===== config.mk =====
export PLATFORM = asap7
export DESIGN_NAME = lsu_mem_initiator
export DESIGN_NICKNAME = d
export VERILOG_FILES = /design/src/rtl/lsu_pkg.sv /design/src/rtl/lsu_load_ext.sv /design/src/rtl/lsu_mem_initiator.sv
export SDC_FILE = /design/constraint.sdc
export NUM_CORES = 1
export LEC_CHECK = 0
export BUFFER_PORTS_ARGS = -buffer_cell BUFx4_ASAP7_75t_R
export CELL_PAD_IN_SITES_DETAIL_PLACEMENT = 1
export CELL_PAD_IN_SITES_GLOBAL_PLACEMENT = 1
export CORE_MARGIN = 1.5
export CORE_UTILIZATION = 40
export CORNER = BC
export CTS_CLUSTER_DIAMETER = 5
export DETAILED_ROUTE_END_ITERATION = 7
export PLACE_DENSITY_LB_ADDON = 0.1
export SETUP_SLACK_MARGIN = 30.0
export SLEW_MARGIN = 20
export SYNTH_ARGS = -nofsm -noshare
export SYNTH_HDL_FRONTEND = slang
export SYNTH_SLANG_ARGS = --single-unit

===== constraint.sdc =====
# times in ps, capacitances in fF
create_clock -name clk -period 270 [get_ports clk]
set_input_delay 13.5 -clock clk [delete_from_list [all_inputs] [get_ports clk]]
set_output_delay 13.5 -clock clk [all_outputs]
set_load 2 [all_outputs]

===== src/rtl/lsu_pkg.sv =====
// Shared definitions for the load/store unit: RV32 funct3 width codes,
// RAM enable encodings, the controller state type and small decode helpers.
package lsu_pkg;

  localparam logic [2:0] F3_B  = 3'b000;
  localparam logic [2:0] F3_H  = 3'b001;
  localparam logic [2:0] F3_W  = 3'b010;
  localparam logic [2:0] F3_BU = 3'b100;
  localparam logic [2:0] F3_HU = 3'b101;

  localparam logic [1:0] EN_NONE = 2'b00;
  localparam logic [1:0] EN_BYTE = 2'b01;
  localparam logic [1:0] EN_HALF = 2'b10;
  localparam logic [1:0] EN_WORD = 2'b11;

  typedef enum logic [1:0] {
    IDLE,
    ISSUE,
    RESP
  } lsu_state_e;

  // Stores only know B/H/W; loads additionally accept the unsigned forms.
  function automatic logic f3_illegal(input logic we, input logic [2:0] f3);
    if (we) begin
      return !(f3 inside {F3_B, F3_H, F3_W});
    end
    return !(f3 inside {F3_B, F3_H, F3_W, F3_BU, F3_HU});
  endfunction

  // funct3[1:0] carries the access size for every legal code.
  function automatic logic [1:0] f3_enable(input logic [2:0] f3);
    case (f3[1:0])
      2'b00:   return EN_BYTE;
      2'b01:   return EN_HALF;
      2'b10:   return EN_WORD;
      default: return EN_NONE;
    endcase
  endfunction

  function automatic logic f3_misaligned(input logic [2:0] f3, input logic [1:0] lsb);
    case (f3[1:0])
      2'b01:   return lsb[0];
      2'b10:   return lsb != 2'b00;
      default: return 1'b0;
    endcase
  endfunction

endpackage


===== src/rtl/lsu_load_ext.sv =====
// Combinational width/sign extension of right-aligned RAM read data.
// Ports:
//   funct3 - RV32 load width code
//   data   - raw RAM read data, right-aligned
//   ext    - extended result
module lsu_load_ext
  import lsu_pkg::*;
(
  input  logic [2:0]  funct3,
  input  logic [31:0] data,
  output logic [31:0] ext
);

  always_comb begin
    ext = data;
    case (funct3)
      F3_B:    ext = {{24{data[7]}}, data[7:0]};
      F3_H:    ext = {{16{data[15]}}, data[15:0]};
      F3_BU:   ext = {24'h0, data[7:0]};
      F3_HU:   ext = {16'h0, data[15:0]};
      default: ext = data;
    endcase
  end

endmodule


===== src/rtl/lsu_mem_initiator.sv =====
// Load/store unit between the execute stage and the RAM data port.
// One request in flight: IDLE accepts, ISSUE strobes the RAM for one cycle
// (or idles for a faulted request), RESP holds the response until consumed.
// Ports:
//   clk, rst_n                      - clock, async active-low reset
//   req_valid/req_ready             - request handshake
//   req_we, req_funct3, req_addr,
//   req_wdata                       - request payload
//   resp_valid/resp_ready           - response handshake
//   resp_rdata, resp_err            - response payload
//   mem_addr, mem_write_en,
//   mem_read_en, mem_wdata          - RAM data port drive (all registered)
//   mem_rdata                       - RAM combinational read data
module lsu_mem_initiator
  import lsu_pkg::*;
#(
  parameter int unsigned ADDR_MSB = 15
) (
  input  logic        clk,
  input  logic        rst_n,
  input  logic        req_valid,
  output logic        req_ready,
  input  logic        req_we,
  input  logic [2:0]  req_funct3,
  input  logic [31:0] req_addr,
  input  logic [31:0] req_wdata,
  output logic        resp_valid,
  input  logic        resp_ready,
  output logic [31:0] resp_rdata,
  output logic        resp_err,
  output logic [31:0] mem_addr,
  output logic [1:0]  mem_write_en,
  output logic [1:0]  mem_read_en,
  output logic [31:0] mem_wdata,
  input  logic [31:0] mem_rdata
);

  lsu_state_e  state, state_nxt;

  logic        lat_we, lat_we_nxt;
  logic [2:0]  lat_f3, lat_f3_nxt;
  logic        lat_fault, lat_fault_nxt;

  logic        req_ready_nxt;
  logic        resp_valid_nxt;
  logic [31:0] resp_rdata_nxt;
  logic        resp_err_nxt;
  logic [31:0] mem_addr_nxt;
  logic [1:0]  mem_write_en_nxt;
  logic [1:0]  mem_read_en_nxt;
  logic [31:0] mem_wdata_nxt;

  logic        req_fault;
  logic [31:0] ext_data;

  // Priority order only matters for reporting; any hit suppresses the access.
  assign req_fault = f3_illegal(req_we, req_funct3)
                   || ((req_addr >> (ADDR_MSB + 1)) != '0)
                   || f3_misaligned(req_funct3, req_addr[1:0]);

  lsu_load_ext u_load_ext (
    .funct3 (lat_f3),
    .data   (mem_rdata),
    .ext    (ext_data)
  );

  // State and every output are registered together so a reset mid-ISSUE
  // drops the strobes asynchronously.
  always_ff @(posedge clk or negedge rst_n) begin
    if (!rst_n) begin
      state        <= IDLE;
      lat_we       <= 1'b0;
      lat_f3       <= '0;
      lat_fault    <= 1'b0;
      req_ready    <= 1'b1;
      resp_valid   <= 1'b0;
      resp_rdata   <= '0;
      resp_err     <= 1'b0;
      mem_addr     <= '0;
      mem_write_en <= EN_NONE;
      mem_read_en  <= EN_NONE;
      mem_wdata    <= '0;
    end else begin
      state        <= state_nxt;
      lat_we       <= lat_we_nxt;
      lat_f3       <= lat_f3_nxt;
      lat_fault    <= lat_fault_nxt;
      req_ready    <= req_ready_nxt;
      resp_valid   <= resp_valid_nxt;
      resp_rdata   <= resp_rdata_nxt;
      resp_err     <= resp_err_nxt;
      mem_addr     <= mem_addr_nxt;
      mem_write_en <= mem_write_en_nxt;
      mem_read_en  <= mem_read_en_nxt;
      mem_wdata    <= mem_wdata_nxt;
    end
  end

  always_comb begin
    state_nxt = state;
    case (state)
      IDLE:    if (req_valid) state_nxt = ISSUE;
      ISSUE:   state_nxt = RESP;
      RESP:    if (resp_ready) state_nxt = IDLE;
      default: state_nxt = IDLE;
    endcase
  end

  // Computes the value each registered output takes at the next edge.
  // Enables default to none, so they are only high for the ISSUE cycle.
  always_comb begin
    lat_we_nxt       = lat_we;
    lat_f3_nxt       = lat_f3;
    lat_fault_nxt    = lat_fault;
    req_ready_nxt    = req_ready;
    resp_valid_nxt   = resp_valid;
    resp_rdata_nxt   = resp_rdata;
    resp_err_nxt     = resp_err;
    mem_addr_nxt     = mem_addr;
    mem_wdata_nxt    = mem_wdata;
    mem_write_en_nxt = EN_NONE;
    mem_read_en_nxt  = EN_NONE;
    case (state)
      IDLE: begin
        req_ready_nxt = 1'b1;
        if (req_valid) begin
          req_ready_nxt = 1'b0;
          lat_we_nxt    = req_we;
          lat_f3_nxt    = req_funct3;
          lat_fault_nxt = req_fault;
          if (!req_fault) begin
            mem_addr_nxt  = req_addr;
            mem_wdata_nxt = req_we ? req_wdata : '0;
            if (req_we) mem_write_en_nxt = f3_enable(req_funct3);
            else        mem_read_en_nxt  = f3_enable(req_funct3);
          end
        end
      end
      ISSUE: begin
        resp_valid_nxt = 1'b1;
        resp_err_nxt   = lat_fault;
        resp_rdata_nxt = (lat_fault || lat_we) ? '0 : ext_data;
      end
      RESP: begin
        if (resp_ready) begin
          resp_valid_nxt = 1'b0;
          resp_err_nxt   = 1'b0;
          req_ready_nxt  = 1'b1;
        end
      end
      default: begin
        req_ready_nxt  = 1'b1;
        resp_valid_nxt = 1'b0;
        resp_err_nxt   = 1'b0;
      end
    endcase
  end

endmodule


==> results of run 1 <==
-- cell usage in the layout (no fill, tap or decap) --
cell	n
NOR2x1	7
AND5x1	1
BUFx12	1
AND2x4	10
OR3x2	1
INVx5	2
AND4x1	6
BUFx4f	1
OR5x1	50
INVx4	2
TIEHIx1	110
OA211x2	1
NOR3x1	2
AO22x1	48
OA21x2	22
INVx3	1
BUFx3	9
AND2x2	11
DFFASRHQNx1	110
NAND3x1	1
BUFx4	215
OAI21x1	32
AND3x1	1
BUFx2	113
AO21x1	15
INVx1	112
OR4x2	4
OR3x1	3
NAND2x1	35
XOR2x2	1
BUFx6f	3
OR4x1	4
CKINVDCx5p33	2
AOI21x1	2
AO32x1	1
-- critical path: cells and delay by family, from the launching register on --
kind,cells,cell delay [ps]
and+or+nand+nor,3,109
DFF,1,59
buffers and inverters,1,31
AOI/OAI and AO/OA,1,7
-- through the flow --
stage                     cells  hold slack, ps  instance area (um2)  total power [mW]
after floorplan             631           -12.3                 83.6             0.713
after global placement      912            33.3                  105             0.813
after detailed placement    912            33.1                  105             0.819
after CTS                  1025          0.0227                  115              1.19
after global routing       1041           0.167                  116              1.23
final                      1041            2.01                  116              1.19
-- layer usage --
layer	vias to the layer above	track usage, %	part of all wire, %
M6	0	0	0
M1	2490	-	-
M7	-	0	0
M3	476	20.7	50
M5	2	3.63	6.2
M4	132	3.88	11
M2	3671	19.4	32
-- sequential cells by signal, indices dropped and copies added (netlist names) --
signal	count
lat_f3	3
mem_addr	32
mem_wdata	32
state	2
lat_fault	1
resp_err	1
resp_rdata	32
req_ready	1
mem_write_en	2
resp_valid	1
lat_we	1
mem_read_en	2
-- cell type report --
type,count,area (um2)
multi-input combinational,258,28.7
timing repair buffer,332,30.6
fill,1445,76.7
clock buffer,10,1.15
tie,110,4.81
inverter,113,4.99
sequential,110,41.7
clock inverter,6,1.01
tap,102,2.97
-- worst paths after layout --
| check | from | endpoint | slack (ps) | cells past startpoint |
|---|---|---|---|---|
| setup / recovery | state[1] | mem_wdata[14] | 36 | 5 |
| hold reg to reg | mem_wdata[27] | mem_wdata[27] | 38 | 1 |
| setup reg to reg | state[1] | mem_wdata[14] | 36 | 5 |
| hold / removal | req_wdata[15] | mem_wdata[15] | 2 | 5 |
| min in group asynchronous | rst_n | mem_addr[16] | 9 | 4 |
| max in group asynchronous | rst_n | resp_rdata[23] | 183 | 5 |
-- kinds of logic after synthesis --
group,Yosys count,synth area share [%]
flops,110,52.9
other cells,1,0.0555
simple gates,136,18.3
xor+xnor,1,0.203
compound gates,121,17.8
buf+inv,153,10.7
-- power groups by stage --
stage | Sequential [mW] | Combinational [mW] | Clock [mW]
final | 0.468 | 0.376 | 0.350
after floorplan | 0.479 | 0.234 | 0
after CTS | 0.469 | 0.368 | 0.352
after global routing | 0.471 | 0.394 | 0.370
after detailed placement | 0.483 | 0.336 | 0
after global placement | 0.481 | 0.332 | 0
-- what timing repair did --
action	4_1_cts	5_1_grt
hold endpoints to repair	148	21
hold buffers	97	16
resized for setup	0	1
endpoints found under the setup margin	0	1
==> results.cfg, run 1 <==
[clock_tree]
worstSkewPairLatency_ps = 50
clk_path_buf_depth = 2
cts_made_buffers = 9
cts_tree = built
cts.reportedPaths.clkPinSlew_ps = 26
cts_setup_buffers = 0
htree_levels = 3
cts_root_buffer = BUFx4
cts_sinks = 110

[logic_synthesis]
yosysUniqueCellTypes = 30
yosysTopAreaCell = DFFASRHQNx1
yosysWarnings = 1
ys_seq_elements = 110
avgSynthCellArea_um2 = 0.151
syn_inst = 522
synth-main-ff-cell = DFFASRHQNx1
synth_most_common_cell = INVx1
async_flop_share_pct = 100
syn_area_um2 = 78.8
synth_common_cells = INVx1 (112), DFFASRHQNx1 (110), OR5x1 (50)
yosysTopAreaCellShare_pct = 52.9
yosysSeqAreaShare_pct = 52.9
ys_top_cells_by_area = DFFASRHQNx1 (53%), AO22x1 (8.0%), OR5x1 (7.4%)

[critical_path]
path_max_fanout = 37
cp-start-kind = register
critPathSlowestCell = DFFASRHQNx1
worstPathRequired_ps = 307
critPathKind = reg -> reg
worstPathArrival_ps = 270
cp_slowest_stage_delay_ps = 59
endpoint_kind = register
crit_chain = NAND3x1, OR3x2, BUFx4f, OR5x1, OAI21x1

[detailed_routing]
drc_errors = 0
drt_iter0_drc = 106
drt-m2-wl_um = 771
vias_per_cell = 6.50
dr_wl_m4_um = 263
routed-wl-m3_mm = 1.20
wl_mm = 2.38
drt-pass1-iter-count = 4
drtAntennaViolNets = 0
vias = 6771
wire_per_inst_um = 2.29

[place]
port_buffers = 206
dp_worst_setup_slack_ps = 40.9
place_hpwl_mm = 1.65
gp_congestion = 0.549

[layout]
n_antenna_cell = 0
area_growth_syn_to_layout_pct = 47.1
final_net_count = 1038
final_util_pct = 60.2
post_route_cells_drive_above_1_share_pct = 42.5

[global_route]
grt_pass1_wl_mm = 3.59
grt_use_total_pct = 9.76
grt_pass1_vias = 6707
grt_max_degree = 47
grt_overflow = 0

[die]
die_h_um = 17.0
start_util_pct = 40.9
die-area_um2 = 290
core.rowCount = 51
die_w_um = 17.0
core_um2 = 193
io_pins = 207

[pwr]
p_seq_share_pct = 39.2
clkPwrFrac_pct = 29.3
combPwrFrac_pct = 31.5
p_int_uw = 750
swShare_pct = 37.2
leakagePower_nw = 66.6
p_sw_uw = 444
power_density_nw_per_um2 = 10300
ir_worst_vdd_uv = 4960

[sta]
setup_viol = 0
max_slew_margin_pct = 61.1
setup_ws_ps = 36.1
fin_tns_setup_ps = 0
period_share_pct = 86.6
hold_viol_final = 0
worst_pin_slew_ps = 124
skew_ps = 3.75
rsz0062_at_grt = no
min_period_ps = 234
fmax_ghz = 4.28
slew_viol_final = 0

[status]
status = complete, no violations

[worst_hold_path]
hold_class = in -> reg

[job]
max_cap_viol_count = 0
No activity file was read; power rests on OpenSTA's default activity.
==> inputs of run 2 (changes only) <==
Settings changed: CORE_MARGIN 1.5 to not set.
==> results.cfg, run 2 (synthesis gave the netlist of run 1 again) <==
[detailed_routing]
vias_per_cell = 6.59
wire_per_inst_um = 2.20
drtAntennaViolNets = 0
vias = 6829
wl_mm = 2.28
drt-pass1-iter-count = 3
drt_iter0_drc = 108
drc_errors = 0

[place]
gp_congestion = 0.569
dpl_cell_area_um2 = 105
place_hpwl_mm = 1.53
port_buffers = 206
place_inst = 910

[worst_hold_path]
worstHoldStart = req_wdata[20]
hold_class = in -> reg
min_to = mem_wdata[20]
min_path_cells = 5

[global_route]
grt_pass1_vias = 6665
grt_use_total_pct = 10.5
grt_max_degree = 53
grt_pass1_wl_mm = 3.50
grt_overflow = 0

[clock_tree]
cts_root_buffer = BUFx4
cts_resized = 0
cts_tree = built
cts_made_buffers = 9
clk_path_buf_depth = 2
worstSkewPairLatency_ps = 50
htree_levels = 3
cts.reportedPaths.clkPinSlew_ps = 26
cts_sinks = 110

[sta]
hold_viol_final = 0
rsz0062_at_grt = no
skew_ps = 3.50
fmax_ghz = 4.32
fin_tns_setup_ps = 0
min_period_ps = 231
setup_viol = 0
period_share_pct = 85.6
max_slew_margin_pct = 30.8
worst_pin_slew_ps = 222
slew_viol_final = 0

[critical_path]
cp_num_buf_inv = 1
path_max_fanout = 28
reg2reg_to = mem_wdata[2]
endpoint_kind = register
reg2reg_slack_ps = 39
path_delay_family = simple AND/OR/NAND/NOR gates
worstPathRequired_ps = 308
cp_slowest_stage_delay_ps = 59
r2r-start = state[1]
crit_chain = NAND3x1, OR3x2, BUFx6f, OR5x1, OAI21x1
critPathKind = reg -> reg
cp-start-kind = register
critPathSlowestCell = DFFASRHQNx1
worstPathArrival_ps = 269
reg2reg_depth = 5

[pwr]
clkPwrFrac_pct = 28.6
power_density_nw_per_um2 = 10200
combPwrFrac_pct = 31.6
p_sw_uw = 433
p_seq_share_pct = 39.8
swShare_pct = 36.8
p_int_uw = 743
ir_worst_vdd_uv = 4230
leakagePower_nw = 66.6

[layout]
final_net_count = 1033
n_antenna_cell = 0
final_util_pct = 59.8
stdcell_count = 1036
layout_commonest_cell = BUFx4
fin_area_um2 = 115
reg.largest.list = mem_addr x32, mem_wdata x32, resp_rdata x32
post_route_cells_drive_above_1_share_pct = 42.2
final.fill_count = 1457
final_cell_mix = BUFx4 (215), INVx1 (112), DFFASRHQNx1 (110), TIEHIx1 (110), BUFx2 (108)
area_growth_syn_to_layout_pct = 46.1

[die]
die-area_um2 = 257
io_pins = 207
core.rowCount = 51
die_h_um = 16.0
start_util_pct = 40.9
core_um2 = 193
die_w_um = 16.0

[job]
max_cap_viol_count = 0

[status]
status = complete, no violations
-- run 2: repair_timing --
action                     in CTS  in global routing
setup endpoints to repair       0                  8
setup buffers                   0                  2
hold endpoints to repair      132                 14
hold buffers                   94                 14
-- run 2: how the worst max path moves through the flow --
stage | from | to | cells past startpoint
3_5_place_dp | state[1] | mem_addr[21] | 4
5_1_grt | state[1] | mem_wdata[2] | 5
4_1_cts | state[1] | mem_addr[21] | 4
2_1_floorplan | state[1] | mem_wdata[11] | 6
3_3_place_gp | state[1] | mem_addr[19] | 4
6_report | state[1] | mem_wdata[2] | 5
-- run 2: stage by stage --
stage                     hold WS (ps)  worst slack [ps]  power, mW
after floorplan                  -12.3              72.4      0.713
after global placement            31.4              46.1      0.811
after detailed placement          30.6              40.9      0.816
after CTS                        0.144              36.6       1.17
after global routing             0.117              33.8       1.22
final                             2.25              38.8       1.18
-- run 2: worst min-delay path: stages --
cell,delay (ps)
BUFx2,10
BUFx4,17
NAND2x1,6
OR5x1,16
OAI21x1,5
-- run 2: cell type report --
class	count	area, um2	share of cell area (%)
Inverter	113	4.99	4.33
Multi-Input combinational cell	258	28.7	24.9
Tap cell	102	2.97	2.58
Timing Repair Buffer	327	30.3	26.3
Clock inverter	6	0.525	0.456
Sequential cell	110	41.7	36.2
Tie cell	110	4.81	4.18
Clock buffer	10	1.15	1.00
-- run 2: power groups by stage --
stage / clock network [mW] / registers (mW) / logic (mW)
3_5_place_dp: 0 / 0.483 / 0.333
6_report: 0.337 / 0.468 / 0.371
4_1_cts: 0.343 / 0.469 / 0.363
3_3_place_gp: 0 / 0.481 / 0.330
2_1_floorplan: 0 / 0.479 / 0.234
5_1_grt: 0.359 / 0.470 / 0.387
-- run 2: routing by layer --
layer  wire (um)  GRT usage, %  vias up
M5           132          4.21        0
M2           813          22.6     3766
M4           195          3.07      124
M6             0             0        0
M3          1140          21.7      459
M1             -             -     2480
M7             0             0        -
==> inputs of run 3 (changes only) <==
Settings changed: CTS_BUF_LIST set to BUFx8_ASAP7_75t_R.
==> results.cfg, run 3 (synthesis gave the netlist of run 1 again) <==
[layout]
multi_input_area_um2 = 28.7
final_net_count = 975
fin_area_um2 = 111
layout_commonest_cell = BUFx4
post_route_cells_drive_above_1_share_pct = 38.4
area_growth_syn_to_layout_pct = 41.3
final_cell_mix = BUFx4 (206), INVx1 (112), DFFASRHQNx1 (110), TIEHIx1 (110)
final_util_pct = 57.8
n_antenna_cell = 0
final.fill_count = 1384
regArea_um2 = 41.7
reg.largest.list = mem_addr x32, mem_wdata x32, resp_rdata x32

[sta]
period_share_pct = 84.7
max_slew_margin_pct = 55.2
fmax_ghz = 4.37
skew_ps = 2.38
worst_pin_slew_ps = 143
slew_viol_final = 0
fin_tns_setup_ps = 0
min_period_ps = 229
hold_viol_final = 0
rsz0062_at_grt = no
setup_viol = 0
setup_ws_ps = 41.4

[die]
io_pins = 207
core_um2 = 193
core.rowCount = 51
start_util_pct = 40.9
die_h_um = 16.0
die-area_um2 = 257
die_w_um = 16.0

[critical_path]
reg2reg_depth = 5
worstPathArrival_ps = 258
reg2reg_slack_ps = 41
path_max_fanout = 28
critPathKind = reg -> reg
r2r-start = state[1]
worstPathRequired_ps = 300
crit_chain = NAND3x1, OR3x2, BUFx6f, OR5x1, OAI21x1
endpoint_kind = register
critPathSlowestCell = DFFASRHQNx1
reg2reg_to = mem_wdata[2]
cp-start-kind = register
cp_slowest_stage_delay_ps = 57

[detailed_routing]
drt-m2-wl_um = 775
drc_errors = 0
wire_per_inst_um = 2.16
wl_mm = 2.12
dr_wl_m4_um = 166
routed-wl-m3_mm = 1.05
vias_per_cell = 6.55
vias = 6402
drtAntennaViolNets = 0
drt-pass1-iter-count = 4
drt_iter0_drc = 116

[pwr]
power_density_nw_per_um2 = 10900
ir_worst_vdd_uv = 5890
power_mw = 1.21
leakagePower_nw = 64.5

[clock_tree]
cts_sinks = 110
cts.reportedPaths.clkPinSlew_ps = 16
worstSkewPairLatency_ps = 42
clk_path_buf_depth = 2
cts_tree = built
cts_root_buffer = BUFx8
htree_levels = 3
cts_resized = 0
cts_made_buffers = 9

[worst_hold_path]
worstHoldStart = req_wdata[1]
hold_class = in -> reg
min_to = mem_wdata[1]
min_path_cells = 4

[status]
status = complete, no violations

[global_route]
grt_overflow = 0
grt_pass1_wl_mm = 3.30
grt_use_total_pct = 9.85
grt_pass1_vias = 6403
grt_max_degree = 53

[place]
dpl_cell_area_um2 = 105
place_hpwl_mm = 1.53
port_buffers = 206
dp_worst_setup_slack_ps = 40.9
gp_congestion = 0.569

[job]
max_cap_viol_count = 0
==> run 3: changes by cell type in the layout (fill, tap and decap cells not counted), sizes merged <==
cell  previous run  this run
BUF            337       278
INV            119       120
==> run 3: report_power, final <==
| group | internal [mW] | leakage (nW) | switching, mW |
|---|---|---|---|
| Clock | 0.167 | 1.79 | 0.223 |
| Combinational | 0.166 | 50.6 | 0.184 |
| Sequential | 0.446 | 12.1 | 0.0250 |
==> run 3: timing repair <==
action,CTS,global route
hold buffers,40,10
setup endpoints to repair,0,6
hold endpoints to repair,84,10
setup buffers,0,2
==> run 3: critical path, delay by kind of cell, from the launching register on <==
kind                   cells  cell delay [ps]
AND/OR/NAND/NOR            3              114
flip-flops                 1               57
buffers and inverters      1               28
AO/OA/AOI/OAI              1                7
==> run 3: stage by stage <==
step | std cells | hold WS, ps
after floorplan | 631 | -12.3
after global placement | 910 | 31.4
after detailed placement | 910 | 30.6
after CTS | 966 | 0.0249
after global routing | 978 | 0.0810
final | 978 | 0.180
==> run 3: how the worst max path moves through the flow <==
stage | start | end | slack, ps | depth (start not counted)
floorplan | state[1] | mem_wdata[11] | 72 | 6
global placement | state[1] | mem_addr[19] | 46 | 4
detailed placement | state[1] | mem_addr[21] | 41 | 4
CTS | state[1] | mem_addr[21] | 38 | 4
global route | state[1] | mem_wdata[2] | 35 | 5
finish | state[1] | mem_wdata[2] | 41 | 5
==> run 3: per-layer routing <==
metal | up-vias | track usage, % | part of all wire [%]
M6 | 0 | 0 | 0
M3 | 405 | 20.1 | 50
M1 | 2364 | - | -
M4 | 121 | 2.87 | 7.8
M5 | 0 | 3.96 | 5.9
M7 | - | 0 | 0
M2 | 3512 | 21.3 | 37
==> run 3: layout make-up <==
class	count	share of cell area, %
clock inverter	7	0.523
tie	110	4.32
sequential	110	37.4
tap	102	2.67
inverter	113	4.48
clock buffer	9	1.41
timing repair buffer	269	23.4
multi-input combinational	258	25.7
